File: config.mk
export PLATFORM = asap7
export DESIGN_NAME = trace_cmd_issuer_flat
export DESIGN_NICKNAME = d
export VERILOG_FILES = /design/src/rtl/trace_pkg.sv /design/src/rtl/trace_cmd_issuer_if.sv /design/src/rtl/trace_fifo.sv /design/src/rtl/trace_cmd_issuer.sv /design/src/flat_wrapper.sv
export SDC_FILE = /design/constraint.sdc
export NUM_CORES = 1
export LEC_CHECK = 0
export CAP_MARGIN = 20
export CORE_ASPECT_RATIO = 0.7
export CORE_MARGIN = 1
export CORE_UTILIZATION = 53
export CORNER = BC
export CTS_BUF_LIST = BUFx2_ASAP7_75t_R
export DETAILED_ROUTE_END_ITERATION = 7
export DONT_BUFFER_PORTS = 1
export PLACE_DENSITY = 0.73
export SETUP_SLACK_MARGIN = 40.0
export SYNTH_ARGS = -nofsm -noshare
export SYNTH_HDL_FRONTEND = slang
export SYNTH_HIERARCHICAL = 1
export SYNTH_MINIMUM_KEEP_SIZE = 0
export SYNTH_SLANG_ARGS = --single-unit
File: constraint.sdc
# times in ps, capacitances in fF
create_clock -name clk -period 390 [get_ports clk]
set_input_delay 39 -clock clk [delete_from_list [all_inputs] [get_ports clk]]
set_output_delay 39 -clock clk [all_outputs]
set_load 0.5 [all_outputs]
File: src/rtl/trace_pkg.sv
// Shared opcodes, FSM state encoding and helpers for the trace command issuer.
package trace_pkg;

  localparam logic [3:0] READ              = 4'h0;
  localparam logic [3:0] WRITE             = 4'h1;
  localparam logic [3:0] INSTRUCTION_FETCH = 4'h2;
  localparam logic [3:0] INVALIDATE        = 4'h3;
  localparam logic [3:0] SNOOP             = 4'h4;
  localparam logic [3:0] RESET             = 4'h8;
  localparam logic [3:0] PRINT             = 4'h9;
  localparam logic [3:0] NOP               = 4'hF;

  typedef enum logic [1:0] {IDLE, RUN, FLUSH, DONE} state_e;

  function automatic logic is_valid_opcode(logic [3:0] op);
    case (op)
      READ, WRITE, INSTRUCTION_FETCH, INVALIDATE, SNOOP, RESET, PRINT: return 1'b1;
      default: return 1'b0;
    endcase
  endfunction

  function automatic logic [31:0] sat_inc(logic [31:0] v);
    return (v == 32'hFFFF_FFFF) ? v : v + 32'd1;
  endfunction

endpackage

File: src/rtl/trace_cmd_issuer_if.sv
// Loader-side entry handshake plus cache-side command bus of the trace command issuer.
interface trace_cmd_issuer_if #(
  parameter int unsigned ADDR_W = 32
);
  logic              in_valid;
  logic              in_ready;
  logic [3:0]        in_command;
  logic [ADDR_W-1:0] in_address;
  logic              in_last;
  logic              cache_ready;
  logic [3:0]        command;
  logic [ADDR_W-1:0] address;
  logic              cmd_valid;
  logic              mode;
  logic              done;

  modport master (
    input  in_valid, in_command, in_address, in_last, cache_ready,
    output in_ready, command, address, cmd_valid, mode, done
  );

  modport slave (
    output in_valid, in_command, in_address, in_last, cache_ready,
    input  in_ready, command, address, cmd_valid, mode, done
  );
endinterface

File: src/rtl/trace_fifo.sv
// Synchronous FIFO with occupancy count; DEPTH must be a power of two so pointers wrap freely.
module trace_fifo #(
  parameter int unsigned DEPTH = 16,
  parameter int unsigned WIDTH = 37
) (
  input  logic                   clk,
  input  logic                   rst_n,
  input  logic                   push,
  input  logic                   pop,
  input  logic [WIDTH-1:0]       wdata,
  output logic [WIDTH-1:0]       rdata,
  output logic                   full,
  output logic                   empty,
  output logic [$clog2(DEPTH):0] count
);

  localparam int unsigned PtrW = $clog2(DEPTH);

  logic [WIDTH-1:0] mem [DEPTH];
  logic [PtrW-1:0]  wr_ptr_q, rd_ptr_q;
  logic [PtrW:0]    count_q, count_d;
  logic             push_ok, pop_ok;

  assign push_ok = push && !full;
  assign pop_ok  = pop && !empty;

  always_comb begin
    count_d = count_q;
    unique case ({push_ok, pop_ok})
      2'b10:   count_d = count_q + 1'b1;
      2'b01:   count_d = count_q - 1'b1;
      default: count_d = count_q;
    endcase
  end

  always_ff @(posedge clk or negedge rst_n) begin
    if (!rst_n) begin
      wr_ptr_q <= '0;
      rd_ptr_q <= '0;
      count_q  <= '0;
    end else begin
      if (push_ok) wr_ptr_q <= wr_ptr_q + 1'b1;
      if (pop_ok)  rd_ptr_q <= rd_ptr_q + 1'b1;
      count_q <= count_d;
    end
  end

  // Storage is not reset; occupancy alone decides what is visible.
  always_ff @(posedge clk) begin
    if (push_ok) mem[wr_ptr_q] <= wdata;
  end

  assign rdata = mem[rd_ptr_q];
  assign full  = (count_q == (PtrW + 1)'(DEPTH));
  assign empty = (count_q == '0);
  assign count = count_q;

endmodule

File: src/rtl/trace_cmd_issuer.sv
// Buffers trace entries and issues one registered command per cycle to the cache model.
// Optional TRACE_FILTER_EN: drop invalid opcodes and count them in skipped_count.
module trace_cmd_issuer
  import trace_pkg::*;
#(
  parameter int unsigned DEPTH        = 16,
  parameter int unsigned ADDR_W       = 32,
  parameter int unsigned FLUSH_CYCLES = 4
) (
  input  logic                clk,
  input  logic                rst_n,
  input  logic                start,
  input  logic                mode_in,
  trace_cmd_issuer_if.master  bus,
  output logic [31:0]         issued_count,
  output logic [31:0]         skipped_count
);

  localparam int unsigned EntryW = ADDR_W + 5;
  localparam int unsigned FlushW = $clog2(FLUSH_CYCLES + 1);

  state_e              state_q, state_d;
  logic [FlushW-1:0]   flush_cnt_q, flush_cnt_d;
  logic                mode_q, mode_d;
  logic [3:0]          command_q, command_d;
  logic [ADDR_W-1:0]   address_q, address_d;
  logic                cmd_valid_q, cmd_valid_d;
  logic [31:0]         issued_q, issued_d;
  logic [31:0]         skipped_q, skipped_d;

  logic                fifo_pop, fifo_full, fifo_empty;
  logic [EntryW-1:0]   fifo_rdata;
  logic [$clog2(DEPTH):0] fifo_count;
  logic                unused_count;
  logic                entry_last, issue;
  logic [3:0]          entry_cmd;
  logic [ADDR_W-1:0]   entry_addr;

  trace_fifo #(
    .DEPTH (DEPTH),
    .WIDTH (EntryW)
  ) u_fifo (
    .clk   (clk),
    .rst_n (rst_n),
    .push  (bus.in_valid),
    .pop   (fifo_pop),
    .wdata ({bus.in_last, bus.in_command, bus.in_address}),
    .rdata (fifo_rdata),
    .full  (fifo_full),
    .empty (fifo_empty),
    .count (fifo_count)
  );

  assign unused_count = ^fifo_count;
  assign entry_last   = fifo_rdata[EntryW-1];
  assign entry_cmd    = fifo_rdata[ADDR_W +: 4];
  assign entry_addr   = fifo_rdata[ADDR_W-1:0];

  always_comb begin
    state_d     = state_q;
    flush_cnt_d = flush_cnt_q;
    mode_d      = mode_q;
    command_d   = NOP;
    address_d   = '0;
    cmd_valid_d = 1'b0;
    issued_d    = issued_q;
    skipped_d   = skipped_q;
    fifo_pop    = 1'b0;
    issue       = 1'b0;

    unique case (state_q)
      IDLE, DONE: begin
        if (start) begin
          mode_d    = mode_in;
          issued_d  = '0;
          skipped_d = '0;
          state_d   = RUN;
        end
      end
      RUN: begin
        if (!fifo_empty && bus.cache_ready) begin
          fifo_pop = 1'b1;
          issue    = 1'b1;
`ifdef TRACE_FILTER_EN
          issue = is_valid_opcode(entry_cmd);
          if (!issue) skipped_d = sat_inc(skipped_q);
`endif
          if (issue) begin
            command_d   = entry_cmd;
            address_d   = entry_addr;
            cmd_valid_d = 1'b1;
            issued_d    = sat_inc(issued_q);
          end
          // The last entry's own issue cycle is FLUSH cycle zero, so NOPs follow it.
          if (entry_last) begin
            state_d     = FLUSH;
            flush_cnt_d = '0;
          end
        end
      end
      FLUSH: begin
        if (flush_cnt_q == FlushW'(FLUSH_CYCLES)) state_d = DONE;
        else flush_cnt_d = flush_cnt_q + 1'b1;
      end
      default: state_d = IDLE;
    endcase
  end

  always_ff @(posedge clk or negedge rst_n) begin
    if (!rst_n) begin
      state_q     <= IDLE;
      flush_cnt_q <= '0;
      mode_q      <= 1'b0;
      command_q   <= NOP;
      address_q   <= '0;
      cmd_valid_q <= 1'b0;
      issued_q    <= '0;
      skipped_q   <= '0;
    end else begin
      state_q     <= state_d;
      flush_cnt_q <= flush_cnt_d;
      mode_q      <= mode_d;
      command_q   <= command_d;
      address_q   <= address_d;
      cmd_valid_q <= cmd_valid_d;
      issued_q    <= issued_d;
      skipped_q   <= skipped_d;
    end
  end

  assign bus.in_ready  = !fifo_full;
  assign bus.command   = command_q;
  assign bus.address   = address_q;
  assign bus.cmd_valid = cmd_valid_q;
  assign bus.mode      = mode_q;
  assign bus.done      = (state_q == DONE);
  assign issued_count  = issued_q;
  assign skipped_count = skipped_q;

endmodule

File: src/flat_wrapper.sv
// flat-port wrapper written by rule: the top's interface ports become plain ports
module trace_cmd_issuer_flat import trace_pkg::*;
#(
  parameter int unsigned DEPTH        = 16,
  parameter int unsigned ADDR_W       = 32,
  parameter int unsigned FLUSH_CYCLES = 4
)
  (clk, rst_n, start, mode_in, issued_count, skipped_count, bus_in_valid, bus_in_command, bus_in_address, bus_in_last, bus_cache_ready, bus_in_ready, bus_command, bus_address, bus_cmd_valid, bus_mode, bus_done);
  trace_cmd_issuer_if #(.ADDR_W(ADDR_W)) bus_i ();
  input  logic clk;
  input  logic rst_n;
  input  logic start;
  input  logic mode_in;
  output logic [31:0] issued_count;
  output logic [31:0] skipped_count;
  input wire logic [$bits(bus_i.in_valid)-1:0] bus_in_valid;
  input wire logic [$bits(bus_i.in_command)-1:0] bus_in_command;
  input wire logic [$bits(bus_i.in_address)-1:0] bus_in_address;
  input wire logic [$bits(bus_i.in_last)-1:0] bus_in_last;
  input wire logic [$bits(bus_i.cache_ready)-1:0] bus_cache_ready;
  output wire logic [$bits(bus_i.in_ready)-1:0] bus_in_ready;
  output wire logic [$bits(bus_i.command)-1:0] bus_command;
  output wire logic [$bits(bus_i.address)-1:0] bus_address;
  output wire logic [$bits(bus_i.cmd_valid)-1:0] bus_cmd_valid;
  output wire logic [$bits(bus_i.mode)-1:0] bus_mode;
  output wire logic [$bits(bus_i.done)-1:0] bus_done;
  assign bus_i.in_valid = bus_in_valid;
  assign bus_i.in_command = bus_in_command;
  assign bus_i.in_address = bus_in_address;
  assign bus_i.in_last = bus_in_last;
  assign bus_i.cache_ready = bus_cache_ready;
  assign bus_in_ready = bus_i.in_ready;
  assign bus_command = bus_i.command;
  assign bus_address = bus_i.address;
  assign bus_cmd_valid = bus_i.cmd_valid;
  assign bus_mode = bus_i.mode;
  assign bus_done = bus_i.done;
  trace_cmd_issuer #(.DEPTH(DEPTH), .ADDR_W(ADDR_W), .FLUSH_CYCLES(FLUSH_CYCLES)) u_core (.clk(clk), .rst_n(rst_n), .start(start), .mode_in(mode_in), .bus(bus_i), .issued_count(issued_count), .skipped_count(skipped_count));
endmodule
==> out/metrics.csv, run 1 <==
stage;metric;value;unit
synth;Yosys Warn Count;34;
power_and_ir_drop;LEAKAGE;286;nW
timing;max-slew violations;0;
clocking;Max H-tree Level;3;
worst_setup_path;crit start category;flip-flop;
detailed_routing;DRC;0;
synth;count of cell types in the netlist;40;
finish;synthesis-to-finish area growth;5.56;%
global_routing;vias in the first global route;27700;
timing;Worst Tran Pin Value;184;ps
worst_setup_path;CP Max Fanout;5;
synth;Synth Register Bits;680;
finish;final non-filler cell total;4097;
synth;area fraction of the dominant cell type after synthesis;37.1;%
synth;most common cell in the netlist;NAND2x1;
status;outcome;completed;
clocking;CTS sink cnt;680;
synth;ys flop type;DFFHQNx1;
worst_setup_path;Worst R2R Path Depth;15;
detailed_routing;Pre-antenna DRT Iters;5;
clocking;Max Root-Sink Buffers;3;
timing;RSZ-0062 raised after global routing;no;
timing;fmax;2.93;GHz
synth;synth top area cells;DFFHQNx1, NAND2x1, NOR2x1, DFFASRHQNx1, AO21x1;
detailed_routing;ANT nets after route;0;
worst_setup_path;WP data arrival;420;ps
worst_setup_path;WP data required;469;ps
place;Placed Cells;3635;
die;I/O pin count;147;
power_and_ir_drop;total power;13.9;mW
min_path;worst hold path type;input port to async pin;
power_and_ir_drop;maximum vdd ir drop;8.55;mV
synth;syn_area_per_cell;0.131;sq um
detailed_routing;detailed-route wire length per cell;2.48;microns
place;HPWL Detailed;6.15;mm
place;pre-CTS setup slack;46.7;ps
clocking;total CTS buffers;110;
global_routing;largest net degree at the start of global routing;101;
die;Rows;91;
finish;Layout Nets;3834;
synth;register area share after synthesis;44.3;%
clocking;Reg clk slew, reported paths;22;ps
worst_setup_path;crit-path cells;AND4x2 > AND2x4 > OR4x1 > INVx2 > INVx4 > AO21x2 > AO21x1 > INVx2 > FAx1 > INVx1 > FAx1 > OR4x1 > INVx1 > OR4x1 > XNOR2x2;
worst_setup_path;Max stage delay on crit path;53;ps
detailed_routing;vias per std cell;7.84;
die;die height;26.8;microns
finish;ant diodes;0;
finish;layout cell share with drive strength beyond 1;30.4;%
worst_setup_path;critical path class;flip-flop to flip-flop;
timing;final period utilization;87.4;%
timing;Final Hold Vio Count;0;
synth;Mapped Cells;3548;
clocking;clock latency on the worst-skew pair;95;ps
place;Final Wtd Congestion;0.558;
flow_run;max cap viols;0;
worst_setup_path;Crit. End Element;flip-flop;
global_routing;Total Routing Usage GR;12.0;%
timing;min cycle time layout;341;ps
timing;slew margin rel.;42.6;%
timing;Final setup violation count;0;
global_routing;first-pass GRT wire length;15.3;mm
worst_setup_path;CP most frequent cell;OR4x1;
timing;PnR worst setup slack;49.2;ps
die;Initial Utilization;53.6;%
die;die width;37.4;microns
clocking;CTS tree;done;
worst_setup_path;critical path's slowest cell;DFFASRHQNx1;
detailed_routing;final wirelength;10.2;mm
synth;ys async rst share;12.9;%
global_routing;gr ovfl total;0;
power_and_ir_drop;Pwr per Cell Area;28300;mW/mm^2
detailed_routing;DRT iter0 DRCs;936;
detailed_routing;vias;32100;
place;PortBufs;0;
die;Core Box Area;868;sq um
synth;Mapped Area;465;sq um
synth;leading area contributor after synthesis;DFFHQNx1;
timing;clk_skew;10.8;ps
synth;synth cell count leaders;NAND2x1, DFFHQNx1, NOR2x1;
die;die area;0.00100;sq mm
timing;Setup TNS Final;0;ps
clocking;Root Buffer;BUFx2;
critical path, delay by kind of cell (launching register included):
kind            cells  cell delay [ps]
buf+inv             5               54
xor+xnor            1               21
flops               1               53
simple gates        5              111
compound gates      2               44
fa+ha+maj           2               41
stage by stage:
stage | hold slack, ps | cell area [sq um] | util (%)
after floorplan | 13.2 | 470 | -
after global placement | 23.9 | 457 | 52.7
after detailed placement | 23.6 | 457 | 52.7
after CTS | 0.380 | 490 | 56.4
after global routing | 0.103 | 491 | 56.5
final | 11.3 | 491 | 56.5
metal layers:
| layer | up-vias | GRT usage (%) | routed length [microns] |
|---|---|---|---|
| M1 | 12200 | - | - |
| M7 | - | 0 | 0 |
| M5 | 0 | 2.38 | 271 |
| M2 | 17500 | 31.7 | 4140 |
| M3 | 2151 | 21.9 | 4450 |
| M4 | 296 | 3.15 | 1320 |
| M6 | 0 | 0 | 0 |
cell type report:
type	count	area, sq um
repair buffers	347	28.7
inverters	267	11.8
tie cells	120	5.25
well taps	228	6.65
clock inverters	30	1.74
flip-flops and latches	680	206
multi-input cells	2263	219
clock buffers	162	11.8
fillers	4541	377
cells by family after synthesis:
family | after synthesis | synth area share (%)
simple gates | 1288 | 24.6
compound gates | 963 | 21.8
flops | 680 | 44.3
buf+inv | 602 | 8.79
xor+xnor | 10 | 0.345
other cells | 3 | 0.0282
fa+ha+maj | 2 | 0.0878
timing repair:
action | CTS | global route
setup endpoints to repair | 0 | 1
hold endpoints to repair | 710 | 21
setup buffers | 0 | 4
hold buffers | 257 | 9
flip-flops by register name, summed over array words and instances (netlist names):
signal                  count
u_core/u_fifo/mem         592
u_core/bus.address         32
u_core/issued_count        32
u_core/u_fifo/count         5
u_core/bus.command          4
u_core/u_fifo/rd_ptr_q      4
u_core/u_fifo/wr_ptr_q      4
u_core/flush_cnt_q          3
u_core/state_q              2
u_core/bus.cmd_valid        1
u_core/bus.mode             1
where the power goes:
group	switching, mW	total (mW)	internal, mW
clock	0.975	1.54	0.563
sequential	1.09	6.00	4.91
combinational	2.88	6.35	3.47
path summary, 6_finish.rpt:
kind	startpoint	endpoint	slack, ps
max reg2reg	u_core/u_fifo/count[2]	u_core/u_fifo/count[3]	49
min in group clk	mode_in	u_core/bus.mode	14
max	u_core/u_fifo/count[2]	u_core/u_fifo/count[3]	49
max in group asynchronous	rst_n	u_core/bus.command[3]	307
min	rst_n	u_core/issued_count[1]	11
min reg2reg	u_core/u_fifo/mem[8][7]	u_core/u_fifo/mem[8][7]	35
cells in the final DEF (no fill, tap or decap), types with 14 or more instances in the layout:
master         n
AND2x2        63
TIELOx1       32
AO33x2        69
INVx2         27
AO21x1       351
TIEHIx1       88
OR3x1         60
OA33x2        14
BUFx6f        34
AO21x2       113
INVx1        266
DFFASRHQNx1   88
OA21x2       157
BUFx2        426
OA211x2      178
OAI21x1       51
OR4x1         44
DFFHQNx1     592
NOR2x1       423
AND3x1        30
OAI22x1       20
BUFx3         47
NAND2x1      616
Power figures use the tool's default switching activity.
==> inputs of run 2 (changes only) <==
Settings changed: ABC_AREA from default to 1.
==> out/metrics.csv, run 2 <==
stage;metric;value;unit
status;outcome;completed;
synth;ys flop type;DFFHQNx1;
worst_setup_path;critical path class;flip-flop to flip-flop;
detailed_routing;DRT iter0 DRCs;588;
detailed_routing;Pre-antenna DRT Iters;4;
detailed_routing;vias per std cell;7.68;
clocking;Reg clk slew, reported paths;22;ps
power_and_ir_drop;Sw Share;44.2;%
finish;final non-filler cell total;4982;
power_and_ir_drop;P_sw;7.17;mW
synth;synth cell count leaders;DFFHQNx1, INVx1, AOI21x1;
clocking;CTS sink cnt;680;
detailed_routing;wire length on M3;5.95;mm
synth;syn_area_per_cell;0.132;sq um
synth;Synth Register Bits;680;
finish;Register Area;206;sq um
power_and_ir_drop;Int Pwr;9.05;mW
die;die area;0.00123;sq mm
clocking;clock latency on the worst-skew pair;97;ps
detailed_routing;uppermost layer routed;M5;
die;Initial Utilization;53.3;%
synth;Yosys Warn Count;34;
timing;Final Hold Vio Count;0;
timing;min cycle time layout;343;ps
worst_setup_path;RR Endpoint;u_core/u_fifo/mem[10][0];
detailed_routing;WL M2;5.15;mm
synth;ys async rst share;12.9;%
detailed_routing;final wirelength;12.8;mm
worst_setup_path;worst flop-to-flop path startpoint;u_core/u_fifo/count[2];
clocking;Max H-tree Level;3;
min_path;worst hold path type;input port to flip-flop;
global_routing;Total Routing Usage GR;12.4;%
worst_setup_path;crit start category;flip-flop;
detailed_routing;detailed-route wire length per cell;2.57;microns
place;HPWL Detailed;7.70;mm
finish;Multi-input gate area;311;sq um
global_routing;largest net degree at the start of global routing;188;
synth;area fraction of the dominant cell type after synthesis;29.8;%
place;area post-placement;566;sq um
worst_setup_path;R2R setup slack;47;ps
place;PortBufs;0;
timing;max-slew violations;0;
die;I/O pin count;147;
finish;max reg flops;592;
flow_run;max cap viols;0;
synth;leading area contributor after synthesis;DFFHQNx1;
finish;synthesis-to-finish area growth;4.05;%
power_and_ir_drop;Sequential Power Share;34.8;%
worst_setup_path;WP data arrival;434;ps
finish;most frequent cells in the layout;DFFHQNx1, INVx1, AOI21x1, NOR2x2, BUFx2;
finish;FILL cells;5604;
timing;Setup TNS Final;0;ps
synth;count of cell types in the netlist;37;
finish;Layout Nets;4682;
clocking;total CTS buffers;112;
worst_setup_path;WP data required;482;ps
finish;layout cell share with drive strength beyond 1;32.2;%
die;Rows;102;
power_and_ir_drop;Clock power frac;9.9;%
synth;register area share after synthesis;35.5;%
detailed_routing;vias;38300;
synth;Mapped Cells;4396;
die;die height;29.7;microns
die;Core Box Area;0.00109;sq mm
detailed_routing;ANT nets after route;0;
min_path;hold path startpoint;bus_in_address[27];
global_routing;first-pass GRT wire length;19.3;mm
power_and_ir_drop;maximum vdd ir drop;15.4;mV
timing;clk_skew;11.0;ps
power_and_ir_drop;total power;16.2;mW
timing;final period utilization;87.9;%
detailed_routing;DR WL M4;1.46;mm
global_routing;vias in the first global route;33600;
timing;fmax;2.92;GHz
worst_setup_path;Worst R2R Path Depth;10;
timing;Final setup violation count;0;
synth;synth top area cells;DFFHQNx1, NOR2x2, AOI21x1, NAND2x1, DFFASRHQNx1;
finish;Final Instance Area;603;sq um
clocking;CTS tree;done;
timing;slew margin rel.;12.6;%
finish;Biggest register;u_core/u_fifo/mem;
clocking;Max Root-Sink Buffers;3;
finish;ant diodes;0;
timing;RSZ-0062 raised after global routing;no;
die;die width;41.5;microns
clocking;Root Buffer;BUFx2;
synth;most common cell in the netlist;DFFHQNx1;
min_path;Hold Path Sink;u_core/u_fifo/mem[15][27];
synth;Mapped Area;580;sq um
global_routing;gr ovfl total;0;
power_and_ir_drop;Comb pwr share;55.3;%
place;Placed Cells;4469;
timing;Worst Tran Pin Value;280;ps
power_and_ir_drop;Pwr per Cell Area;26900;mW/mm^2
finish;commonest non-fill, non-tap cell in the layout;DFFHQNx1;
power_and_ir_drop;LEAKAGE;324;nW
min_path;hold path depth;5;
detailed_routing;DRC;0;
place;Final Wtd Congestion;0.559;
worst_setup_path;Crit. End Element;flip-flop;
worst_setup_path;CP Max Fanout;48;
-- run 2: worst max path at each step --
stage / from / endpoint / slack, ps / cells past startpoint
floorplan: u_core/u_fifo/count[3] / u_core/u_fifo/count[3] / 41 / 16
global placement: u_core/u_fifo/count[3] / u_core/u_fifo/count[3] / 50 / 16
detailed placement: u_core/u_fifo/count[3] / u_core/u_fifo/count[3] / 50 / 16
CTS: u_core/u_fifo/count[2] / u_core/u_fifo/count[3] / 45 / 16
global route: u_core/u_fifo/count[2] / u_core/u_fifo/mem[8][14] / 40 / 12
finish: u_core/u_fifo/count[2] / u_core/u_fifo/mem[10][0] / 47 / 10
-- run 2: cell type report --
class	count	area share, %
Multi-Input combinational cell	2741	51.5
Timing Repair Buffer	411	5.71
Sequential cell	680	34.1
Tap cell	256	1.24
Tie cell	120	0.870
Clock buffer	172	2.08
Clock inverter	31	0.297
Inverter	571	4.20
-- run 2: layer usage --
metal	vias to the layer above	track usage (%)
M6	0	0
M5	0	1.74
M1	14200	-
M3	2287	23.8
M4	293	3.11
M7	-	0
M2	21500	32.2
-- run 2: what timing repair did --
action	4_1_cts	5_1_grt
endpoints found under the hold margin	710	22
setup endpoints to repair	0	1
setup buffers	0	5
hold buffers	300	5
-- run 2: kinds of logic after synthesis --
| logic type | Yosys count | synth area share [%] |
|---|---|---|
| fa+ha+maj | 2 | 0.0704 |
| xor+xnor | 20 | 0.553 |
| flops | 680 | 35.5 |
| compound gates | 1323 | 26.0 |
| buf+inv | 972 | 11.1 |
| simple gates | 1396 | 26.7 |
| other cells | 3 | 0.0226 |
-- run 2: per-stage QoR --
stage	hold WS [ps]	setup slack (ps)	util [%]
finish	12.6	47.2	55.5
floorplan	13.2	41.0	-
global placement	30.0	50.0	52.1
CTS	1.45	45.5	55.4
detailed placement	29.9	49.9	52.1
global route	0.0142	39.7	55.5
-- run 2: power groups by stage --
stage               logic (mW)  clock network [mW]  registers [mW]
floorplan                 8.00                   0            5.67
CTS                       8.87                1.61            5.64
finish                    8.97                1.61            5.64
detailed placement        8.61                   0            5.75
global route              9.34                1.71            5.70
global placement          8.54                   0            5.75
-- run 2: worst max-delay path, cell delays in order, from the launching register on --
cell and delay [ps]:
DFFASRHQNx1 48, BUFx3 18, NAND2x2 9, NOR2x2 12, AOI21x1 11, BUFx6f 19
AND2x4 38, BUFx3 35, AOI21x1 29, NOR2x1 14, BUFx2 15
==> inputs of run 3 (changes only) <==
Clock period 390 ps to 312 ps, I/O delays scaled along.
==> out/metrics.csv, run 3 (synthesis gave the netlist of run 2 again) <==
stage;metric;value;unit
timing;slew margin rel.;14.4;%
finish;commonest non-fill, non-tap cell in the layout;DFFHQNx1;
worst_setup_path;Worst R2R Path Depth;12;
finish;synthesis-to-finish area growth;12.4;%
min_path;hold path startpoint;bus_in_command[3];
worst_setup_path;CP most frequent cell;BUFx6f;
clocking;Reg clk slew, reported paths;21;ps
power_and_ir_drop;maximum vdd ir drop;17.2;mV
timing;Final Hold Vio Count;0;
timing;hold slack;12.0;ps
finish;final core utilization;60.0;%
worst_setup_path;worst flop-to-flop path startpoint;u_core/u_fifo/count[0];
clocking;Max Root-Sink Buffers;3;
global_routing;gr ovfl total;0;
global_routing;Total Routing Usage GR;12.0;%
clocking;CTS tree;done;
timing;RSZ-0062 raised after global routing;yes;
worst_setup_path;critical path class;flip-flop to flip-flop;
timing;Setup TNS Final;0;ps
die;die height;29.7;microns
detailed_routing;vias per std cell;7.73;
die;I/O pin count;147;
power_and_ir_drop;LEAKAGE;414;nW
die;Initial Utilization;53.3;%
worst_setup_path;WP data arrival;394;ps
clocking;Root Buffer;BUFx2;
die;Core Box Area;0.00109;sq mm
place;Final Wtd Congestion;0.558;
finish;max reg flops;592;
detailed_routing;final wirelength;14.7;mm
worst_setup_path;CP Max Fanout;57;
die;die area;0.00123;sq mm
min_path;worst hold path type;input port to flip-flop;
worst_setup_path;Buf/Inv on CP;6;
finish;ant diodes;0;
timing;clk_skew;8.90;ps
timing;max-slew violations;0;
timing;Final setup violation count;0;
clocking;CTS sink cnt;680;
detailed_routing;ANT nets after route;0;
clocking;clock latency on the worst-skew pair;97;ps
power_and_ir_drop;Pwr per Cell Area;32700;mW/mm^2
min_path;hold path depth;6;
status;outcome;completed;
die;die width;41.5;microns
worst_setup_path;Max stage delay on crit path;47;ps
die;Rows;102;
timing;Worst Tran Pin Value;274;ps
flow_run;max cap viols;0;
finish;most frequent cells in the layout;DFFHQNx1, INVx1, AOI21x1, NOR2x2, BUFx2;
worst_setup_path;CP delay by family, top;buffers and inverters;
place;PortBufs;0;
finish;Biggest register;u_core/u_fifo/mem;
global_routing;vias in the first global route;33500;
global_routing;first-pass GRT wire length;18.8;mm
power_and_ir_drop;total power;21.3;mW
detailed_routing;DRT iter0 DRCs;618;
worst_setup_path;WP data required;396;ps
place;HPWL Detailed;7.82;mm
timing;min cycle time layout;310;ps
global_routing;largest net degree at the start of global routing;89;
worst_setup_path;critical path's slowest cell;DFFASRHQNx1;
worst_setup_path;R2R setup slack;2;ps
detailed_routing;Pre-antenna DRT Iters;5;
min_path;Hold Path Sink;u_core/u_fifo/mem[11][35];
finish;layout cell share with drive strength beyond 1;36.7;%
clocking;total CTS buffers;110;
detailed_routing;vias;39800;
worst_setup_path;Crit. End Element;flip-flop;
worst_setup_path;RR Endpoint;u_core/u_fifo/mem[11][8];
timing;fmax;3.23;GHz
worst_setup_path;crit-path cells;NAND2x1 > BUFx3 > BUFx6f > NOR2x2 > AOI21x1 > BUFx6f > BUFx6f > AND2x4 > BUFx6f > BUFx16f > AOI21x1 > NOR2x2;
clocking;Max H-tree Level;3;
detailed_routing;detailed-route wire length per cell;2.84;microns
worst_setup_path;crit start category;flip-flop;
worst_setup_path;Setup crit start;u_core/u_fifo/count[0];
timing;final period utilization;99.3;%
finish;Layout Nets;4860;
detailed_routing;DRC;0;
-- run 3: area by class of cell --
class / count / area, sq um
clock buffers: 173 / 12.6
flip-flops and latches: 680 / 206
inverters: 571 / 25.4
well taps: 256 / 7.46
fillers: 5146 / 435
tie cells: 120 / 5.25
repair buffers: 591 / 77.6
clock inverters: 22 / 1.27
multi-input cells: 2741 / 316
-- run 3: worst min-delay path, cell delays in order --
cell,delay [ps]
BUFx2,10
BUFx2,12
BUFx2,13
BUFx2,33
NOR2x2,13
NOR2x2,6
-- run 3: worst max path at each step --
stage	endpoint	slack (ps)	cells after the start
global route	u_core/u_fifo/mem[11][8]	5	12
floorplan	u_core/u_fifo/count[3]	-20	16
finish	u_core/u_fifo/mem[11][8]	2	12
detailed placement	u_core/u_fifo/count[3]	12	17
global placement	u_core/u_fifo/count[3]	10	17
CTS	u_core/u_fifo/count[3]	21	17
-- run 3: through the flow --
step | setup WS (ps) | instance area [sq um] | std cells
2_1_floorplan | -20.2 | 585 | 4513
3_3_place_gp | 9.65 | 573 | 4512
3_5_place_dp | 12.2 | 573 | 4512
4_1_cts | 21.3 | 604 | 4925
5_1_grt | 5.38 | 652 | 5154
6_report | 2.24 | 652 | 5154
-- run 3: layer usage --
layer	global-route usage, %	wire [microns]
M4	2.84	2060
M3	23.2	6700
M2	31.3	5560
M7	0	0
M6	0	14
M5	1.71	316
-- run 3: repair_timing --
action / CTS / global route
hold buffers: 209 / 11
setup endpoints to repair: 44 / 517
hold endpoints to repair: 743 / 39
cloned: 0 / 71
setup buffers: 9 / 147
pin swaps: 8 / 44
-- run 3: power by group --
group | internal, mW | leakage [nW] | switching (mW)
registers | 6.14 | 95.6 | 0.973
logic | 5.09 | 311 | 7.12
clock network | 0.744 | 8.22 | 1.25
total | 12.0 | 414 | 9.35
